--- src/rtl/pipe_skid_stage.sv ---
// Two-entry skid pipeline stage: 1-cycle latency, 1 payload/cycle when downstream is ready.
// Back-pressure: the skid register catches the in-flight payload; in_ready_o is registered and drops once both entries are full.
module pipe_skid_stage #(
  parameter int W = 271
) (
  input  logic         clk,
  input  logic         rst,
  input  logic         flush_i,
  input  logic         in_valid_i,
  input  logic [W-1:0] in_data_i,
  output logic         in_ready_o,
  output logic         out_valid_o,
  output logic [W-1:0] out_data_o,
  input  logic         out_ready_i,
  output logic [1:0]   count_o
);

  typedef enum logic [1:0] {EMPTY = 2'd0, ONE = 2'd1, FULL = 2'd2} state_t;

  state_t         state_q, state_nxt;
  logic [W-1:0]   main_q, main_nxt;
  logic [W-1:0]   skid_q, skid_nxt;
  logic           in_rdy_q, out_vld_q;
  logic [1:0]     cnt_q;
  logic           in_fire, out_fire;

  assign in_fire  = in_valid_i & in_rdy_q;
  assign out_fire = out_vld_q & out_ready_i;

  always_comb begin
    state_nxt = state_q;
    main_nxt  = main_q;
    skid_nxt  = skid_q;
    case (state_q)
      EMPTY: begin
        if (in_fire) begin
          main_nxt  = in_data_i;
          state_nxt = ONE;
        end
      end
      ONE: begin
        if (in_fire && out_fire) begin
          main_nxt = in_data_i;
        end else if (in_fire) begin
          skid_nxt  = in_data_i;
          state_nxt = FULL;
        end else if (out_fire) begin
          state_nxt = EMPTY;
        end
      end
      FULL: begin
        // in_ready_o is low here, so only a drain can happen
        if (out_fire) begin
          main_nxt  = skid_q;
          state_nxt = ONE;
        end
      end
      default: state_nxt = EMPTY;
    endcase
  end

  always_ff @(posedge clk) begin
    if (rst || flush_i) begin
      state_q   <= EMPTY;
      main_q    <= '0;
      skid_q    <= '0;
      in_rdy_q  <= 1'b1;
      out_vld_q <= 1'b0;
      cnt_q     <= 2'd0;
    end else begin
      state_q   <= state_nxt;
      main_q    <= main_nxt;
      skid_q    <= skid_nxt;
      in_rdy_q  <= (state_nxt != FULL);
      out_vld_q <= (state_nxt != EMPTY);
      cnt_q     <= (state_nxt == FULL) ? 2'd2 : (state_nxt == ONE) ? 2'd1 : 2'd0;
    end
  end

  assign in_ready_o  = in_rdy_q;
  assign out_valid_o = out_vld_q;
  assign out_data_o  = main_q;
  assign count_o     = cnt_q;

endmodule

--- config.mk ---
export PLATFORM = ihp-sg13g2
export DESIGN_NAME = pipe_skid_stage
export DESIGN_NICKNAME = d
export VERILOG_FILES = /design/src/rtl/pipe_skid_stage.sv
export SDC_FILE = /design/constraint.sdc
export NUM_CORES = 1
export LEC_CHECK = 0
export BUFFER_PORTS_ARGS = -buffer_cell sg13g2_buf_4
export CAP_MARGIN = 40
export CORE_ASPECT_RATIO = 2
export CORE_MARGIN = 25
export CORE_UTILIZATION = 45
export CTS_CLUSTER_DIAMETER = 150
export DETAILED_ROUTE_END_ITERATION = 10
export GPL_ROUTABILITY_DRIVEN = 0
export GPL_TIMING_DRIVEN = 1
export PLACE_DENSITY = 0.79
export SLEW_MARGIN = 25
export SYNTH_ARGS = -nofsm -noshare
export SYNTH_HDL_FRONTEND = slang
export SYNTH_SLANG_ARGS = --single-unit
--- constraint.sdc ---
create_clock -name clk -period 1.3 [get_ports clk]
set_input_delay 0.065 -clock clk [delete_from_list [all_inputs] [get_ports clk]]
set_output_delay 0.065 -clock clk [all_outputs]
set_load 0.01 [all_outputs]
---- Word level (Yosys, flattened, before mapping) ----
Cells that the tools add are included.
word-level totals
  bits in registers ....................... 548
  input bits .............................. 276
  output and inout bits ................... 275
  logic and storage cells ................. 38
operators by class
  equal/unequal tests ..................... 8
  mux-type cells .......................... 12
  bitwise logic cells ..................... 3
  reduce and logical (&&, ||, !) cells .... 8
operator list
  kind                                           count
  two-way mux 271 bit                            3
  one-hot mux 271 bit (3 select lines)           1
  two-way mux 2 bit                              6
  != test 2 bit, second input constant           4
  one-hot mux 2 bit (3 select lines)             1
  == test 2 x 1 -> 1 bit, second input constant  2
  == test 2 bit, second input constant           2
  AND reduction 4 bit                            1
  AND reduction 3 bit                            1
  nonzero test 3 bit                             1
  bitwise AND 1 bit                              2
  zero test 2 bit                                1
  nonzero test 2 bit                             1
  OR reduction 2 bit                             1
  logical AND 1 bit                              1
  logical OR 1 bit                               1
  two-way mux 1 bit                              1
  inverter 1 bit                                 1

---- Depth between registers and ports, before layout ----
Gate-level depths: netlist (run 1).
  depth in word-level cells ............... 8
  gate-level depth with buffers ........... 10
  depth with buffers taken out ............ 4

---- Least setup slack after synthesis (run 1) ----
OpenSTA, ideal clock, no wires.
  path kind ............................... register -> register
  start point ............................. register state_q[1]
  end point ............................... register main_q[100], in the netlist out_data_o[100]
  library setup time ...................... 0.127 ns
  arrival ................................. 1.051 ns
  data required time ...................... 1.173 ns
  setup slack ............................. 0.121 ns
  cell stages (with the launch flop) ...... 11
  path buffers ............................ 6
  period minus slack after synthesis ...... 1.179 ns
  cell sequence ........................... dfrbpq_1 buf_8 nor2b_2 buf_8 a22oi_1 buf_8 and2_1 buf_8 buf_16 buf_8 o21ai_1
on the way
  longest elaborated chain between the ends .. 3
  elaborated cells on any way between the ends .. 9
  classes of those cells .................. 5 x eq/ne; 1 x mux; 3 x reduce/logical
RTL lines
  item                                                                  line  RTL
  start, declared                                                       20    state_t state_q, state_nxt;
  start signal, assigned                                                71    state_q <= state_nxt;
  == test 2 x 1 -> 1 bit (tied with other cells)                        34    case (state_q)
  != test 2 bit (no source line) or nonzero test 3 bit (tied branches)  n/a
  AND reduction 4 bit (no source line)                                  n/a
  end signal, assigned                                                  72    main_q <= main_nxt;
  end, declared                                                         21    logic [W-1:0] main_q, main_nxt;
Several ways; a longest one is shown, not always the timed one.
A chain may end at the register's enable or synchronous reset.

---- Worst setup path after layout (run 1) ----
  start point ............................. register state_q[0]
  end point ............................... register main_q[121], in the netlist out_data_o[121]
Same word-level chain as after synthesis.

==> results.txt, run 1 <==
The clock-pin slew on the worst setup and hold paths is 0.03 ns. The total overflow left after global routing is 0. The level count of the clock H-tree is 4. The total wire length after detailed routing was 148000 µm; the number of global-route vias before repair was 26000.

In the layout the commonest cells are 810 x sg13g2_nand2_1, 606 x sg13g2_buf_4, 547 x sg13g2_tiehi. The commonest non-fill, non-tap cell in the layout is sg13g2_nand2_1. The peak fanout along the critical path was 8; the final core utilization was 67.4%. The run finished, with violations left. The layout-stage area growth over the synthesis result works out to 48.6%. The number of core rows is 123, and the detailed-routed wire length on Metal3 is 57200 µm. The top-area cell type share of the netlist area was 54.4%; the wire length of the first global-routing pass was 210000 µm. The number of vias per cell after detailed routing is 6.11, and the height of the die is 518 µm. Static timing analysis puts the maximum clock frequency at 775 MHz.

Capturing element type of the critical path: a register. Setup violations remaining at the end of the flow were counted as 0. The worst setup margin was 0.00892 ns; the final routed wire length divided by cell count was 33.3 µm.

The count of final max-slew check failures came out at 0. The tools report the area of the mapped netlist as 0.0492 mm². On the final layout, the worst clock skew is 0.0113 ns. The register bit count reported by yosys was 547. The final reports fail on max-fanout violations. Worst hold path class: input port to register. Clock tree root driver cell: sg13g2_buf_16.

The placed instances occupy a cell area of 0.0632 mm². In this run the tightest slew margin relative to its limit is 91.4%. Dividing the final minimum period by the clock period gives 99.3%. The maximum resistive drop on vdd is 0.0505 V, and the filler cell count in the final layout is 4539. Data on the critical path is required at its endpoint by 1.47 ns. sg13g2_dfrbpq_1 takes more of the synthesized area than any other cell. STA classifies the critical path startpoint as a register.

The average cell area after synthesis was 17.9 µm²; the number of tap cells inserted was 0. The number of remaining DRC errors was 0; the final setup TNS was 0 ns. The number of standard cells in the final layout excluding fillers came out at 4447.

No sink is reached through more buffers than the 3 on the longest clock path. Among all flip-flop cells after synthesis, the most frequent one is sg13g2_dfrbpq_1. The tools report the Yosys warning count as 1. Final hold analysis gives a worst-case slack of 0.0764 ns. Pin placement for this block handled 551 I/O pins. Across the run, the number of max-cap violations was 0. The first routing iteration left 2234 violations.

The run gives 1 as the max-fanout violation count. Setup repair after global routing could not meet its margin everywhere. Measured slew at the worst slew-check pin: 0.215 ns. After routing the design area is 0.0731 mm². The count of buffers added on input and output ports is 550.

The tools report the number of cells produced by synthesis as 2752. For this block, the via count after detailed routing is 27200. Across every metal layer, demand over resource in global routing totals 12.5%.

The run gives 0.108 mm² as the placeable core area. TritonCTS built the clock tree. The post-route netlist has 21.9% of its cells at a drive strength greater than 1.

Wire length on Metal2: 78700 µm. By area the synthesized netlist is led by sg13g2_dfrbpq_1 54%, sg13g2_nand2_1 12%, sg13g2_mux2_1 10%. Power spread over the standard cell area amounts to 599 mW/mm². The sum of Metal4 wire segment lengths after detailed routing came out at 12100 µm.

The number of antenna violations at the first check in global routing was 0. The run gives 24 as the number of distinct library cells after synthesis. The number of antenna diodes in the final layout is 0. Counting I/O delays and the setup requirement, the final critical path takes 1.29 ns. The tools report the die outline area as 0.147 mm².

Clock latency on the worst-skew pair, taken at its later pin, is 0.33 ns. The initial standard-cell utilization of the core came out at 45.4%. The run gives 547 as the clock sink total. For the worst setup path, the data arrival time is 1.46 ns. The tools report the static power due to leakage as 2950 nW. Sequential elements use 54.4% of the synthesized area. The setup check on the worst reg-to-reg path leaves a slack of 0.009 ns. Net count reported at finish: 4713. The run gives 17 as the pin count of the biggest net entering global routing.

After detailed placement, the design holds a cell count of 4071. The detailed-router iteration count before antenna repair was 5; the HPWL after detailed placement was 105000 µm. The residual antenna-violating net count after detailed routing is 0, and the pre-CTS setup slack is -0.251 ns.

Worst setup path category: register to register. Measured along the x axis, the die boundary spans 284 µm. The completed layout was analyzed and its total power is 43.8 mW. The final number of hold-violating endpoints is 0. The number of clock buffers inserted by TritonCTS came out at 86.
-- where the power goes --
group	switching (mW)	internal [mW]	total, mW
logic	1.89	2.03	3.92
registers	0.164	23.3	23.4
clock network	5.52	10.9	16.5
-- final timing paths --
check | startpoint | endpoint | cells after the start
setup reg to reg | state_q[0]$_SDFF_PP0_ | out_data_o[121]$_SDFFE_PP0P_ | 8
hold reg to reg | out_data_o[226]$_SDFFE_PP0P_ | out_data_o[226]$_SDFFE_PP0P_ | 2
hold / removal | out_ready_i | in_ready_o$_SDFF_PP1_ | 4
setup / recovery | state_q[0]$_SDFF_PP0_ | out_data_o[121]$_SDFFE_PP0P_ | 8
-- registers in the layout, indices dropped and copies added (netlist names) --
register / cells
count_o: 1
in_ready_o: 1
out_data_o: 271
out_valid_o: 1
skid_q: 271
state_q: 2
-- cells in the mapped netlist, types with 2 or more instances --
cell,n
sg13g2_a21oi_1,272
sg13g2_and2_1,6
sg13g2_buf_1,113
sg13g2_buf_16,8
sg13g2_buf_2,78
sg13g2_buf_4,38
sg13g2_buf_8,45
sg13g2_dfrbpq_1,547
sg13g2_mux2_1,271
sg13g2_nand2_1,817
sg13g2_nand4_1,271
sg13g2_nor2_1,2
sg13g2_o21ai_1,272
sg13g2_or4_1,2
-- what timing repair did --
| action | CTS | global route |
|---|---|---|
| pin swaps | 3 | 43 |
| setup endpoints to repair | 49 | 352 |
| resized for setup | 16 | 174 |
| setup buffers | 4 | 3 |
| hold buffers | 271 | 0 |
| endpoints found under the hold margin | 517 | 0 |
-- metal layers --
| metal | part of all wire [%] | GRT usage (%) |
|---|---|---|
| Metal2 | 53 | 33.6 |
| Metal3 | 39 | 16.9 |
| Metal4 | 8.2 | 1.46 |
| Metal5 | 0.030 | 0 |
-- logic make-up after synthesis --
logic type	after synthesis	synth area share, %
AOI/OAI and AO/OA	546	10.1
buffers and inverters	284	7.14
muxes	271	9.99
other	1	0.0147
DFF	547	54.4
and+or+nand+nor	1103	18.4
-- cell type report --
type                    count  area [µm²]  share of cell area [%]
clock buffers              98        4450                    6.08
flip-flops and latches    547       26800                    36.6
tie cells                 547        3970                    5.43
inverters                   2        12.7                  0.0174
repair buffers           1333       18900                    25.8
multi-input cells        1920       19000                    26.0
-- worst max-delay path, cell delays in order, from the launching register on --
cell,delay (ns)
sg13g2_dfrbpq_1,0.23
sg13g2_nor2_1,0.07
sg13g2_a22oi_1,0.12
sg13g2_buf_2,0.14
sg13g2_buf_16,0.10
sg13g2_buf_8,0.10
sg13g2_buf_8,0.08
sg13g2_nand4_1,0.17
sg13g2_o21ai_1,0.11
Note: power is estimated with default switching activity, not from simulation.
==> inputs of run 2 (changes only) <==
CORE_UTILIZATION = 56   (was 45)
PLACE_DENSITY = 0.93   (was 0.79)
==> results.txt, run 2 (synthesis results as in run 1) <==
Count of input and output buffers: 550 (unchanged). The commonest non-fill, non-tap cell in the layout was sg13g2_nand2_1. The number of clock buffers inserted by TritonCTS is 86 (unchanged), and the total wire length after detailed routing is 226000 µm (+53%). The tools report the count of final max-slew check failures as 0 (unchanged). The worst hold path belongs to the class input port to register. The global-route congestion overflow total is 0 (unchanged), and the number of vias per cell after detailed routing is 7.80 (+28%).

The run gives 551 (unchanged) as the I/O pin count. Setup repair after global routing could not meet its margin everywhere. The die outline area is 0.122 mm² (-17%), and the number of remaining DRC errors is 0 (unchanged). The depth of the worst register-to-register path was 10 (+2). The tools report the critical path data required time as 1.47 ns (about the same).

The detailed-router iteration count before antenna repair was 9 (+4). The flow ran to the end, but the final reports show violations. The final core utilization was 86.4% (+19 points).

The register area came out at 0.0268 mm² (unchanged). The final period utilization was 117% (+18 points). The run gives -14.23 ns (-14.23 ns) as the final setup TNS. The height of the die came out at 469 µm (-9.4%).

Among all stages on the critical path, the largest delay is contributed by sg13g2_dfrbpq_2. For the clock sink total, the log shows 547 (unchanged). The placeable core area is 0.0868 mm² (-20%). The setup violation total in the final timing report was 312 (+312).

TritonCTS built the clock tree. The final reports fail on max-fanout violations, negative setup slack. Critical path's top delay family: buffers and inverters. The measured slew at the worst slew-check pin works out to 0.364 ns (+0.149 ns). The HPWL after detailed placement was 110000 µm (+5.0%); the number of global-route vias before repair was 30900 (+19%). The residual antenna-violating net count after detailed routing came out at 0 (unchanged). In this run the clock root is driven by a sg13g2_buf_16.

Max-fanout violation count: 1 (unchanged). The shortest period the worst path allows was 1.52 ns (+0.229 ns); the layout-stage area growth over the synthesis result was 52.3%. The hold path depth was 4 (unchanged).

The footprint of the multi-input gates came out at 0.0192 mm² (+1.1%). The tools report the kind of start point of the critical path as a register. The run gives 0 (unchanged) as the number of tap cells inserted. The clock latency on the worst-skew pair is 0.34 ns (about the same), and the data arrival time of the worst path is 1.69 ns (+0.23 ns). For the overall routing resource usage, the log shows 21.0% (+8.5 points).

The maximum achievable frequency came out at 658 MHz (-15%). The worst setup margin was -0.220 ns (-0.229 ns); the die outline width was 260 µm (-8.5%). The ratio of cells with drive above 1 in the final layout works out to 23.5% (+1.6 points). The signal on the critical path passes through and2_2 -> a22oi_1 -> buf_2 -> buf_8 -> buf_16 -> buf_8 -> buf_16 -> buf_1 -> nand4_1 -> o21ai_1. The normalized max-slew margin was 85.5% (-6.0 points); the maximum single-stage delay on the critical path was 0.19 ns (-0.04 ns). The final routed wire length divided by cell count was 50.3 µm (+51%); the clock-pin slew on the worst setup and hold paths was 0.03 ns (about the same).

The level count of the clock H-tree was 4 (unchanged); the number of core rows was 110 (-11%). The net count reported at finish came out at 4762 (+1.0%). Filler cell count in the final layout: 1989 (-56%).

The pin count of the biggest net entering global routing came out at 17 (unchanged). For the static power due to leakage, the log shows 1670 nW (-43%). The areal power density over the cells is 607 mW/mm² (+1.4%), and the initial standard-cell utilization of the core is 56.7% (+11 points). Instance count on the critical path: 10 (+2).

In the layout the commonest cells are 777 x sg13g2_nand2_1, 611 x sg13g2_buf_4, 547 x sg13g2_tiehi. The final worst clock skew was 0.0141 ns (+0.00285 ns); the number of antenna violations at the first check in global routing was 0 (unchanged). The wire length of the first global-routing pass was 282000 µm (+34%); the overall via count from detail_route was 35100 (+29%).

The logs give 3 (unchanged) for the maximum buffer depth of the clock tree and 0.0142 V (-72%) for the maximum resistive drop on vdd. The worst path buffer plus inverter count is 6 (+2). The tools report the max capacitance violation total as 0 (unchanged). STA classifies the critical path endpoint as a register. The violation count after the first detailed-routing iteration came out at 5503 (+150%). The critical path is of the register to register type. The peak fanout along the critical path is 8 (unchanged).

The tools report the final number of hold-violating endpoints as 0 (unchanged).
[run 2: final timing paths]
path / from / slack, ns / end
hold / removal: out_ready_i / 0.12 / in_ready_o$_SDFF_PP1_
setup reg to reg: in_ready_o$_SDFF_PP1_ / -0.22 / out_data_o[43]$_SDFFE_PP0P_
hold reg to reg: skid_q[245]$_SDFFE_PP0P_ / 0.30 / skid_q[245]$_SDFFE_PP0P_
setup / recovery: in_ready_o$_SDFF_PP1_ / -0.22 / out_data_o[43]$_SDFFE_PP0P_
[run 2: worst register-to-register path: stages, from the launching register on]
cell and delay (ns):
sg13g2_dfrbpq_2 0.19, sg13g2_and2_2 0.11, sg13g2_a22oi_1 0.16, sg13g2_buf_2 0.13
sg13g2_buf_8 0.09, sg13g2_buf_16 0.08, sg13g2_buf_8 0.09, sg13g2_buf_16 0.08
sg13g2_buf_1 0.10, sg13g2_nand4_1 0.19, sg13g2_o21ai_1 0.15
[run 2: repair_timing]
| item | CTS | global route |
|---|---|---|
| setup endpoints to repair | 224 | 356 |
| setup buffers | 7 | 43 |
| hold endpoints to repair | 405 | 0 |
| gates resized for setup | 45 | 250 |
| pin swaps | 19 | 207 |
| cloned | 0 | 0 |
| hold buffers | 271 | 0 |
[run 2: metal layers]
| metal | global-route usage [%] | wire length [µm] | vias to the layer above |
|---|---|---|---|
| Metal5 | 0.146 | 1910 | - |
| Metal4 | 9.35 | 54400 | 374 |
| Metal3 | 25.6 | 78800 | 5157 |
| Metal2 | 52.8 | 90900 | 16600 |
| Metal1 | - | - | 13000 |
[run 2: cell type report]
type                    count  share of cell area, %
repair buffers           1382                   27.4
inverters                   2                 0.0169
tie cells                 547                   5.29
clock buffers              98                   5.93
flip-flops and latches    547                   35.7
diodes                      1                0.00726
multi-input cells        1920                   25.6
[run 2: power by group]
part | internal [mW] | switching (mW)
registers | 23.3 | 0.232
clock network | 11.0 | 6.22
logic | 2.36 | 2.52
total | 36.6 | 8.97
[run 2: metrics by stage]
| step | std cells | power, mW | instance area (µm²) | hold slack, ns | worst slack [ns] |
|---|---|---|---|---|---|
| final | 4497 | 45.5 | 75000 | 0.117 | -0.220 |
| after global routing | 4496 | 45.9 | 75000 | 0.0876 | -0.216 |
| after CTS | 4457 | 43.7 | 72800 | 0.0109 | -0.0180 |
| after detailed placement | 4082 | 26.7 | 63700 | 0.241 | -0.317 |
| after global placement | 4074 | 26.6 | 63600 | 0.235 | 0.0107 |
| after floorplan | 3298 | 25.1 | 53200 | 0.171 | 0.121 |
==> inputs of run 3 (changes only) <==
CORE_UTILIZATION = 50   (was 56)
PLACE_DENSITY = 0.85   (was 0.93)
==> results.txt, run 3 (synthesis results as in run 1) <==
For the wire length of the first global-routing pass, the log shows 231000 µm (-18%). In the layout the commonest cells are 771 x sg13g2_nand2_1, 623 x sg13g2_buf_4, 547 x sg13g2_tiehi. Number of tap cells inserted: 0 (unchanged). TritonCTS built the clock tree.

Clock tree synthesis selected as its root buffer the cell sg13g2_buf_16. The final number of hold-violating endpoints was 0 (unchanged). The tools report the number of placed instances, taps included as 4096 (+0.34%).

Setup repair after global routing could not meet its margin everywhere. For the normalized max-slew margin, the log shows 89.8% (+4.3 points). The checks that failed: max-fanout violations, negative setup slack. The final period utilization works out to 106% (-11 points).

The placeable core area was 0.0979 mm² (+13%); the final worst clock skew was 0.0121 ns (-0.00197 ns). The areal power density over the cells was 597 mW/mm² (-1.7%); the critical path data required time was 1.48 ns (about the same). The filler cell count in the final layout is 3270 (+64%), and the maximum resistive drop on vdd is 0.0150 V (+5.5%).

The logs give 0 (-1) for the number of inserted diodes and 0.134 mm² (+10%) for the die outline area. The worst setup path is captured at a register. The measured slew at the worst slew-check pin works out to 0.256 ns (-0.108 ns).

Commonest non-fill, non-tap cell in the layout: sg13g2_nand2_1. The tools report the clock latency on the worst-skew pair as 0.33 ns (about the same). The net count reported at finish is 4750 (-0.25%), and the initial standard-cell utilization of the core is 50.3% (-6.4 points). The tools report the overall routing resource usage as 15.3% (-5.7 points). The tightest min-delay check is of the input port to register type.

The data arrival time of the worst path is 1.55 ns (-0.14 ns). The logs give 0 (unchanged) for the global-route congestion overflow total and 4484 (-0.29%) for the number of standard cells in the final layout excluding fillers. The number of vias per cell after detailed routing was 6.81 (-13%); the layout-stage area growth over the synthesis result was 51.2%.

The tools report the number of clock buffers inserted by TritonCTS as 86 (unchanged). The number of core rows was 117 (+6.4%). The flow ran to the end, but the final reports show violations. For the total wire length after detailed routing, the log shows 177000 µm (-22%). The ratio of cells with drive above 1 in the final layout is 23.7% (+0.24 points), and the clock-pin slew on the worst setup and hold paths is 0.03 ns (about the same). Total chip power: 44.4 mW (-2.4%). The static power due to leakage is 2310 nW (+38%), and the maximum buffer depth of the clock tree is 3 (unchanged). The setup violation total in the final timing report came out at 18 (-94%).

The run gives 3405 (-38%) as the violation count after the first detailed-routing iteration. The final routed wire length divided by cell count was 39.5 µm (-21%). The overall via count from detail_route came out at 30500 (-13%). The height of the die was 494 µm (+5.2%); the I/O pin count was 551 (unchanged). The number of remaining DRC errors is 0 (unchanged), and the residual antenna-violating net count after detailed routing is 0 (unchanged). The placed cell area came out at 0.0634 mm² (-0.50%).

The logs give 0.0744 mm² (-0.76%) for the cell area after layout and 547 (unchanged) for the clock sink total. The die outline width works out to 272 µm (+4.7%). The count of input and output buffers works out to 550 (unchanged). The maximum achievable frequency came out at 728 MHz (+11%). The shortest period the worst path allows was 1.37 ns (-0.146 ns); the pin count of the biggest net entering global routing was 17 (unchanged). The tools report the kind of start point of the critical path as a register.

The tools report the detailed-router iteration count before antenna repair as 5 (-4). The logs give -0.0737 ns (+0.146 ns) for the worst setup margin and 0 (unchanged) for the count of final max-slew check failures. Number of global-route vias before repair: 27700 (-10%).

Peak fanout along the critical path: 8 (unchanged). The level count of the clock H-tree was 4 (unchanged). The setup path with the least slack is of type register to register. For the max-fanout violation count, the log shows 1 (unchanged). The HPWL after detailed placement was 103000 µm (-6.6%); the max capacitance violation total was 0 (unchanged). The tools report the number of antenna violations at the first check in global routing as 0 (unchanged).
-- run 3: cell types whose count changed in the layout (fill, tap and decap cells not counted), sizes merged --
| cell | change |
|---|---|
| buf | -12 |
| antennanp | -1 |
-- run 3: layout make-up --
class                      count  area (µm²)  share of cell area (%)
clock buffer                  98        4450                    5.97
sequential                   547       26800                    36.0
tie                          547        3970                    5.33
inverter                       2        12.7                  0.0171
timing repair buffer        1370       19900                    26.7
multi-input combinational   1920       19300                    25.9
-- run 3: per-stage QoR --
stage          setup TNS (ns)  hold WS (ns)  util [%]  setup WS, ns
6_report               -0.442         0.109      76.1       -0.0737
5_1_grt                 -8.00        0.0384      76.1        -0.143
4_1_cts             -0.000791        0.0166      74.1     -0.000456
3_5_place_dp           -22.59         0.243      64.7        -0.246
3_3_place_gp            -5.12         0.236      64.7       -0.0757
2_1_floorplan               0         0.171         -         0.121
-- run 3: worst max-delay path: stages, from the launching register on --
cell             delay, ns
sg13g2_dfrbpq_2       0.19
sg13g2_and2_2         0.10
sg13g2_buf_2          0.08
sg13g2_nor4_2         0.15
sg13g2_buf_2          0.15
sg13g2_buf_16         0.10
sg13g2_buf_16         0.08
sg13g2_buf_2          0.12
sg13g2_nand2_1        0.10
sg13g2_a21oi_1        0.15
-- run 3: path summary, 6_finish.rpt --
kind         cells after the start                         start  slack (ns)                      endpoint
min                              4                   out_ready_i        0.11         in_ready_o$_SDFF_PP1_
min reg2reg                      2  out_data_o[131]$_SDFFE_PP0P_        0.29  out_data_o[131]$_SDFFE_PP0P_
max                              9        out_valid_o$_SDFF_PP0_       -0.07       skid_q[84]$_SDFFE_PP0P_
max reg2reg                      9        out_valid_o$_SDFF_PP0_       -0.07       skid_q[84]$_SDFFE_PP0P_
-- run 3: layer usage --
| metal | wire [µm] | GRT usage, % | vias to the layer above |
|---|---|---|---|
| Metal1 | - | - | 12900 |
| Metal3 | 64100 | 19.8 | 2997 |
| Metal5 | 743 | 0.0984 | - |
| Metal4 | 27900 | 3.35 | 108 |
| Metal2 | 84300 | 40.1 | 14500 |
-- run 3: power by group --
part           total (mW)  internal (mW)  switching [mW]
clock network        16.7           10.9            5.71
logic                4.32           2.18            2.14
registers            23.5           23.3           0.190
total                44.4           36.4            8.04
-- run 3: timing repair --
item                                    CTS  global route
hold buffers                            271             0
gates resized for setup                  57           276
setup buffers                             7            15
endpoints found under the hold margin   470             0
endpoints found under the setup margin  410           430
pin swaps                                 7            66
